**config.mk**
```make
export PLATFORM = asap7
export DESIGN_NAME = decode_stage_pipe
export DESIGN_NICKNAME = d
export VERILOG_FILES = /design/src/rtl/decode_stage_pipe_pkg.sv /design/src/rtl/decode_stage_pipe_decoder.sv /design/src/rtl/decode_stage_pipe_raw_scoreboard.sv /design/src/rtl/decode_stage_pipe.sv
export SDC_FILE = /design/constraint.sdc
export NUM_CORES = 1
export LEC_CHECK = 0
export ABC_CLOCK_PERIOD_IN_PS = 449
export BUFFER_PORTS_ARGS = -buffer_cell BUFx2_ASAP7_75t_R
export CAP_MARGIN = 5
export CORE_ASPECT_RATIO = 1.25
export CORE_UTILIZATION = 30
export CORNER = TC
export DETAILED_ROUTE_END_ITERATION = 16
export PLACE_DENSITY = 0.52
export SLEW_MARGIN = 10
export SYNTH_ARGS = -nofsm -noshare
export SYNTH_HDL_FRONTEND = slang
export SYNTH_SLANG_ARGS = --single-unit
```
**constraint.sdc**
```tcl
# times in ps, capacitances in fF
create_clock -name clk -period 449 [get_ports clk]
set_input_delay 44.9 -clock clk [delete_from_list [all_inputs] [get_ports clk]]
set_output_delay 44.9 -clock clk [all_outputs]
set_load 1 [all_outputs]
```
**src/rtl/decode_stage_pipe_pkg.sv**
```systemverilog
// Shared widths, opcode map, scoreboard entry type and default parameters
// for the registered decode stage.
package decode_stage_pipe_pkg;

    localparam int ALU_OP_BITS = 4;
    localparam int ALU_FN_BITS = 5;
    localparam int SEL_BITS    = 2;

    localparam int DEF_DBITS               = 32;
    localparam int DEF_REG_INDEX_BIT_WIDTH = 4;
    localparam int DEF_IMM_BITS            = 16;
    localparam int DEF_SB_DEPTH            = 3;
    localparam int DEF_STALL_CNT_BITS      = 16;

    // Scoreboard entries carry a fixed-width dest; narrower register
    // indices are zero-extended so the struct stays unparametrised.
    localparam int SB_DEST_BITS = 8;

    typedef struct packed {
        logic                    valid;
        logic [SB_DEST_BITS-1:0] dest;
    } sb_entry_t;

    typedef enum logic [ALU_OP_BITS-1:0] {
        OP_ALUR   = 4'h0,
        OP_ALUI   = 4'h1,
        OP_LUI    = 4'h2,
        OP_LOAD   = 4'h4,
        OP_STORE  = 4'h5,
        OP_BRANCH = 4'h6,
        OP_JAL    = 4'h7
    } opcode_t;

    localparam logic [SEL_BITS-1:0] SR2_REG   = 2'd0;
    localparam logic [SEL_BITS-1:0] SR2_IMM   = 2'd1;
    localparam logic [SEL_BITS-1:0] SR2_IMMHI = 2'd2;
    localparam logic [SEL_BITS-1:0] DIN_ALU   = 2'd0;
    localparam logic [SEL_BITS-1:0] DIN_MEM   = 2'd1;
    localparam logic [SEL_BITS-1:0] DIN_PC    = 2'd2;

    localparam logic [ALU_FN_BITS-1:0] FN_ADD = 5'h00;
    localparam logic [ALU_FN_BITS-1:0] FN_SUB = 5'h08;

endpackage

```
**src/rtl/decode_stage_pipe_decoder.sv**
```systemverilog
// Combinational instruction decoder.
// Layout (MSB first): opcode | dest | src1 | src2 | ... | imm[IMM_BITS-1:0].
module Decoder
    import decode_stage_pipe_pkg::*;
#(
    parameter int DBITS               = DEF_DBITS,
    parameter int REG_INDEX_BIT_WIDTH = DEF_REG_INDEX_BIT_WIDTH,
    parameter int IMM_BITS            = DEF_IMM_BITS
) (
    input  logic [DBITS-1:0]               inst_word,
    output logic [ALU_OP_BITS-1:0]         alu_op,
    output logic [ALU_FN_BITS-1:0]         alu_fn,
    output logic [REG_INDEX_BIT_WIDTH-1:0] src_reg1_addr,
    output logic [REG_INDEX_BIT_WIDTH-1:0] src_reg2_addr,
    output logic [REG_INDEX_BIT_WIDTH-1:0] dest_reg_addr,
    output logic [SEL_BITS-1:0]            sel_alu_sr2,
    output logic [SEL_BITS-1:0]            sel_reg_din,
    output logic                           wr_reg,
    output logic                           wr_mem,
    output logic [IMM_BITS-1:0]            imm
);
    localparam int RW = REG_INDEX_BIT_WIDTH;

    assign alu_op        = inst_word[DBITS-1 -: ALU_OP_BITS];
    assign dest_reg_addr = inst_word[DBITS-ALU_OP_BITS-1 -: RW];
    assign src_reg1_addr = inst_word[DBITS-ALU_OP_BITS-RW-1 -: RW];
    assign src_reg2_addr = inst_word[DBITS-ALU_OP_BITS-2*RW-1 -: RW];
    assign imm           = inst_word[IMM_BITS-1:0];

    // Control fields per opcode; unknown opcodes decode as a no-op.
    always_comb begin
        alu_fn      = FN_ADD;
        sel_alu_sr2 = SR2_REG;
        sel_reg_din = DIN_ALU;
        wr_reg      = 1'b0;
        wr_mem      = 1'b0;
        case (alu_op)
            OP_ALUR:   begin alu_fn = imm[ALU_FN_BITS-1:0]; wr_reg = 1'b1; end
            OP_ALUI:   begin sel_alu_sr2 = SR2_IMM;   wr_reg = 1'b1; end
            OP_LUI:    begin sel_alu_sr2 = SR2_IMMHI; wr_reg = 1'b1; end
            OP_LOAD:   begin sel_alu_sr2 = SR2_IMM; sel_reg_din = DIN_MEM; wr_reg = 1'b1; end
            OP_STORE:  begin sel_alu_sr2 = SR2_IMM; wr_mem = 1'b1; end
            OP_BRANCH: begin alu_fn = FN_SUB; end
            OP_JAL:    begin sel_alu_sr2 = SR2_IMM; sel_reg_din = DIN_PC; wr_reg = 1'b1; end
            default:   ;
        endcase
    end
endmodule

```
**src/rtl/decode_stage_pipe_raw_scoreboard.sv**
```systemverilog
// Shift-register scoreboard of in-flight destination registers plus the
// RAW comparators against the instruction being decoded.
module raw_scoreboard
    import decode_stage_pipe_pkg::*;
#(
    parameter int SB_DEPTH            = DEF_SB_DEPTH,
    parameter int REG_INDEX_BIT_WIDTH = DEF_REG_INDEX_BIT_WIDTH
) (
    input  logic                           clk,
    input  logic                           reset,
    input  logic                           shift,
    input  logic                           push_valid,
    input  logic [REG_INDEX_BIT_WIDTH-1:0] push_dest,
    input  logic                           head_valid,
    input  logic [REG_INDEX_BIT_WIDTH-1:0] head_dest,
    input  logic                           req,
    input  logic [REG_INDEX_BIT_WIDTH-1:0] src1,
    input  logic [REG_INDEX_BIT_WIDTH-1:0] src2,
    output logic                           hazard
);
    sb_entry_t               sb_reg [SB_DEPTH];
    logic [SB_DEPTH-1:0]     match;
    logic                    head_match;
    logic [SB_DEST_BITS-1:0] src1_ext;
    logic [SB_DEST_BITS-1:0] src2_ext;

    assign src1_ext = SB_DEST_BITS'(src1);
    assign src2_ext = SB_DEST_BITS'(src2);

    // Entry 0 is the youngest; the oldest falls off the end on each shift.
    always_ff @(posedge clk or negedge reset) begin
        if (!reset) begin
            for (int i = 0; i < SB_DEPTH; i++) sb_reg[i] <= '0;
        end else if (shift) begin
            for (int i = SB_DEPTH-1; i > 0; i--) sb_reg[i] <= sb_reg[i-1];
            sb_reg[0] <= '{valid: push_valid, dest: SB_DEST_BITS'(push_dest)};
        end
    end

    generate
        for (genvar gi = 0; gi < SB_DEPTH; gi++) begin : g_cmp
            assign match[gi] = sb_reg[gi].valid &
                               ((sb_reg[gi].dest == src1_ext) | (sb_reg[gi].dest == src2_ext));
        end
    endgenerate

    // Both sources are compared unconditionally, which is conservative.
    assign head_match = head_valid & ((head_dest == src1) | (head_dest == src2));
    assign hazard     = req & (head_match | (|match));
endmodule

```
**src/rtl/decode_stage_pipe.sv**
```systemverilog
// Registered decode stage: valid/ready handshake from fetch, decoder,
// output pipeline register, RAW stall via scoreboard, stall counter.
module decode_stage_pipe
    import decode_stage_pipe_pkg::*;
#(
    parameter int DBITS               = DEF_DBITS,
    parameter int REG_INDEX_BIT_WIDTH = DEF_REG_INDEX_BIT_WIDTH,
    parameter int IMM_BITS            = DEF_IMM_BITS,
    parameter int SB_DEPTH            = DEF_SB_DEPTH,
    parameter int STALL_CNT_BITS      = DEF_STALL_CNT_BITS
) (
    input  logic                           clk,
    input  logic                           reset,
    input  logic                           in_valid,
    output logic                           in_ready,
    input  logic [DBITS-1:0]               inst_word,
    input  logic [DBITS-1:0]               pc_in,
    input  logic                           flush,
    output logic                           out_valid,
    input  logic                           out_ready,
    output logic [ALU_OP_BITS-1:0]         alu_op,
    output logic [ALU_FN_BITS-1:0]         alu_fn,
    output logic [REG_INDEX_BIT_WIDTH-1:0] src_reg1_addr,
    output logic [REG_INDEX_BIT_WIDTH-1:0] src_reg2_addr,
    output logic [REG_INDEX_BIT_WIDTH-1:0] dest_reg_addr,
    output logic [SEL_BITS-1:0]            sel_alu_sr2,
    output logic [SEL_BITS-1:0]            sel_reg_din,
    output logic                           wr_reg,
    output logic                           wr_mem,
    output logic [DBITS-1:0]               imm_ext,
    output logic [DBITS-1:0]               imm_hi,
    output logic [DBITS-1:0]               pc_out,
    output logic [STALL_CNT_BITS-1:0]      stall_count
);
    localparam int RW  = REG_INDEX_BIT_WIDTH;
    localparam int EXT = DBITS - IMM_BITS;

    logic [ALU_OP_BITS-1:0] dec_alu_op;
    logic [ALU_FN_BITS-1:0] dec_alu_fn;
    logic [RW-1:0]          dec_src1, dec_src2, dec_dest;
    logic [SEL_BITS-1:0]    dec_sel_sr2, dec_sel_din;
    logic                   dec_wr_reg, dec_wr_mem;
    logic [IMM_BITS-1:0]    dec_imm;

    logic                   out_valid_reg;
    logic [ALU_OP_BITS-1:0] alu_op_reg;
    logic [ALU_FN_BITS-1:0] alu_fn_reg;
    logic [RW-1:0]          src1_reg, src2_reg, dest_reg;
    logic [SEL_BITS-1:0]    sel_sr2_reg, sel_din_reg;
    logic                   wr_reg_reg, wr_mem_reg;
    logic [IMM_BITS-1:0]    imm_reg;
    logic [DBITS-1:0]       pc_reg;
    logic [STALL_CNT_BITS-1:0] stall_count_reg;

    logic hazard, advance, fire, stall_event;

    Decoder #(
        .DBITS(DBITS), .REG_INDEX_BIT_WIDTH(RW), .IMM_BITS(IMM_BITS)
    ) u_decoder (
        .inst_word(inst_word), .alu_op(dec_alu_op), .alu_fn(dec_alu_fn),
        .src_reg1_addr(dec_src1), .src_reg2_addr(dec_src2), .dest_reg_addr(dec_dest),
        .sel_alu_sr2(dec_sel_sr2), .sel_reg_din(dec_sel_din),
        .wr_reg(dec_wr_reg), .wr_mem(dec_wr_mem), .imm(dec_imm)
    );

    // A flushed output entry is pushed as invalid; older entries stay real.
    raw_scoreboard #(
        .SB_DEPTH(SB_DEPTH), .REG_INDEX_BIT_WIDTH(RW)
    ) u_raw_scoreboard (
        .clk(clk), .reset(reset), .shift(out_ready),
        .push_valid(out_valid_reg & wr_reg_reg & ~flush), .push_dest(dest_reg),
        .head_valid(out_valid_reg & wr_reg_reg), .head_dest(dest_reg),
        .req(in_valid), .src1(dec_src1), .src2(dec_src2), .hazard(hazard)
    );

    assign advance     = ~out_valid_reg | out_ready;
    assign in_ready    = ~hazard & ~flush & advance;
    assign fire        = in_valid & in_ready;
    assign stall_event = in_valid & hazard & advance;

    // Output-register occupancy: set on fire, drained by execute or flush.
    always_ff @(posedge clk or negedge reset) begin
        if (!reset)                     out_valid_reg <= 1'b0;
        else if (fire)                  out_valid_reg <= 1'b1;
        else if (out_ready || flush)    out_valid_reg <= 1'b0;
    end

    // Field registers load only on fire and otherwise keep stale values.
    always_ff @(posedge clk or negedge reset) begin
        if (!reset) begin
            alu_op_reg <= '0; alu_fn_reg <= '0; src1_reg <= '0; src2_reg <= '0;
            dest_reg <= '0; sel_sr2_reg <= '0; sel_din_reg <= '0;
            wr_reg_reg <= 1'b0; wr_mem_reg <= 1'b0; imm_reg <= '0; pc_reg <= '0;
        end else if (fire) begin
            alu_op_reg <= dec_alu_op; alu_fn_reg <= dec_alu_fn; src1_reg <= dec_src1;
            src2_reg <= dec_src2; dest_reg <= dec_dest; sel_sr2_reg <= dec_sel_sr2;
            sel_din_reg <= dec_sel_din; wr_reg_reg <= dec_wr_reg; wr_mem_reg <= dec_wr_mem;
            imm_reg <= dec_imm; pc_reg <= pc_in;
        end
    end

    // Saturating count of cycles lost to RAW hazards.
    always_ff @(posedge clk or negedge reset) begin
        if (!reset)                                      stall_count_reg <= '0;
        else if (stall_event && (stall_count_reg != '1)) stall_count_reg <= stall_count_reg + 1'b1;
    end

    assign out_valid     = out_valid_reg;
    assign alu_op        = alu_op_reg;
    assign alu_fn        = alu_fn_reg;
    assign src_reg1_addr = src1_reg;
    assign src_reg2_addr = src2_reg;
    assign dest_reg_addr = dest_reg;
    assign sel_alu_sr2   = sel_sr2_reg;
    assign sel_reg_din   = sel_din_reg;
    assign wr_reg        = wr_reg_reg;
    assign wr_mem        = wr_mem_reg;
    assign pc_out        = pc_reg;
    assign stall_count   = stall_count_reg;
    assign imm_ext       = {{EXT{imm_reg[IMM_BITS-1]}}, imm_reg};
    assign imm_hi        = {imm_reg, {EXT{1'b0}}};
endmodule

```
==> results.ini <==
[global_route]
grt_use_total_pct=6.97
grt_overflow_total=0
grt_max_degree=61
grt_pass1_wl_um=3010
grt_pass1_vias=5691

[timing]
tns_ps=0
timing_hold_violations_final=0
max_freq_mhz=2330
fin_crit_ps=430
period_share_pct=95.7
rsz0062_at_grt=no
tightest_slew_ps=212
finClkSkew_ps=5.83
setup_ws_ps=19.4
max_slew_margin_pct=33.9
final-max-slew-violation-count=0
setup_violations=0

[route]
dr_wl_m3_um=951
wl_per_cell_um=1.95
routed-wl-m4_um=151
totalWireLength_um=2000
drc=0
drtIter0Drc=190
via_per_inst=5.97
m2Wirelength_um=763
drt_pass1_iterations=4
ant_nets=0
vias=6135

[cts]
cts_sinks=107
clk_pin_slew_ps=29
ctsRootBufferMaster=BUFx4
clock_latency_ps=69
cts_max_path_buffers=2
cts-buffers-inserted=9
cts_tree=built
htreeDepth=3

[placed_design]
place_ws_ps=92.0
port_buffers=193
hpwlAfterDp_um=1460
place_inst=967
gp_congestion=0.533

[hold_path]
hp-class=in -> async

[die]
coreArea_um2=270
num_io_pins=210
num_rows=68
die_width_um=16.8
dieArea_um2=343
initial_core_util_pct=30.3
die_y_um=20.5

[logic_synthesis]
synth.distinct_cells=25
yosysTopAreaCellShare_pct=49.6
synth_area_leader_cell=DFFASRHQNx1
syn_area_per_cell_um2=0.139
ys_top_cells_by_area=DFFASRHQNx1 50%, XNOR2x2 8.6%, AO21x1 8.2%, AND3x1 7.5%, BUFx2 6.6%
async_flop_share_pct=100
syn_area_um2=81.8
ys_ff_latch=107
ys_seq_area_share_pct=49.6
synthFlopType=DFFASRHQNx1
syn_inst=590
ys.warnings.count=1

[layout]
area_growth_pct=28.7
layout_commonest_cell=BUFx2
largest_reg_flops=32
n_antenna_cell=0
final_cells=1028
most-common-layout-cells=235 x BUFx2, 107 x DFFASRHQNx1, 107 x TIEHIx1
drive_above_1_share_pct=37.1
nets=956

[setup_path]
startpoint_type=flip-flop
cpPeakStageDelay_ps=79
path_max_fanout=17
path_class=reg -> out
crit_buf_inv=2
crit_arrival_ps=385
worstPathCellList=XNOR2x2, OR4x1, AO21x1, AND4x1, BUFx4f, OA211x2, BUFx2
cpMaxStageDelayCell=DFFASRHQNx1
endpoint_kind=primary output
required_ps=404
crit_family=flip-flops

[flow_run]
maxCapViolCount=0

[power_and_ir_drop]
ir_worst_vdd_mv=1.73
p_leak_nw=69.6
powerDensity_mw_per_mm2=8500
power_uw=894

[outcome]
status=completed

## final timing paths
check | slack [ps] | to | cells past startpoint | from
hold reg to reg | 57 | sel_alu_sr2[1] | 1 | sel_alu_sr2[1]
min in group clk | 5 | pc_out[24] | 3 | pc_in[24]
hold / removal | 2 | u_raw_scoreboard.sb_reg[19] | 1 | reset
setup reg to reg | 92 | sel_alu_sr2[1] | 7 | u_raw_scoreboard.sb_reg[21]
setup / recovery | 19 | in_ready | 7 | u_raw_scoreboard.sb_reg[21]
max in group asynchronous | 323 | dest_reg_addr[2] | 2 | reset
## cell families (layout without fill, tap and decap cells)
| group | Yosys count | in the layout | synth area share [%] |
|---|---|---|---|
| AOI/OAI and AO/OA | 105 | 105 | 12.0 |
| xor gates and xnor gates | 46 | 46 | 9.06 |
| adders and majority gates | 1 | 1 | 0.160 |
| buffers and inverters | 185 | 366 | 13.0 |
| DFF | 107 | 107 | 49.6 |
| other | 2 | 123 | 0.107 |
| and+or+nand+nor | 144 | 144 | 16.1 |
## synthesized netlist by cell type (4+ instances only)
cell,instances
AND3x1,70
NAND2x1,14
XNOR2x2,44
OA21x2,14
OR4x1,17
OR3x1,20
DFFASRHQNx1,107
NOR2x1,4
BUFx3,9
AO21x1,77
BUFx2,74
INVx1,102
AND4x1,9
AOI21x1,8
## timing repair
action                                  CTS  global route
endpoints found under the setup margin    0             1
gates resized for setup                   0             1
hold buffers                             11            29
setup buffers                             0             5
hold endpoints to repair                 11            29
## power breakdown
group	internal [mW]	total, mW	switching, mW
logic	0.190	0.364	0.175
clock network	0.0763	0.167	0.0910
registers	0.327	0.362	0.0350
total	0.593	0.894	0.300
## metrics by stage
| step | hold WS (ps) | cell area (µm²) | utilization, % |
|---|---|---|---|
| 3_3_place_gp | 58.4 | 99.9 | 37.1 |
| 5_1_grt | 0.107 | 105 | 39.0 |
| 6_report | 2.22 | 105 | 39.0 |
| 2_1_floorplan | 23.7 | 87.1 | - |
| 3_5_place_dp | 58.7 | 99.9 | 37.1 |
| 4_1_cts | 0.0586 | 103 | 38.1 |
## per-layer routing
metal | GRT usage, % | part of all wire (%)
M2 | 15.0 | 38
M3 | 13.5 | 47
M4 | 2.20 | 7.5
M5 | 3.66 | 6.8
M6 | 0 | 0
M7 | 0 | 0
## worst reg2reg max path: stages (launching register included)
cell and delay [ps]:
DFFASRHQNx1 79, XNOR2x2 44, OR4x1 38, AO21x1 22
AND4x1 34, BUFx6f 44, OA211x2 63, AOI21x1 13
## area by class of cell
type,count,area (µm²)
fill,1453,164
timing repair buffer,248,18.5
inverter,102,4.46
tie,123,5.38
multi-input combinational,296,30.5
sequential,107,40.6
clock buffer,16,1.90
tap,136,3.97
No activity file was read; power rests on OpenSTA's default activity.
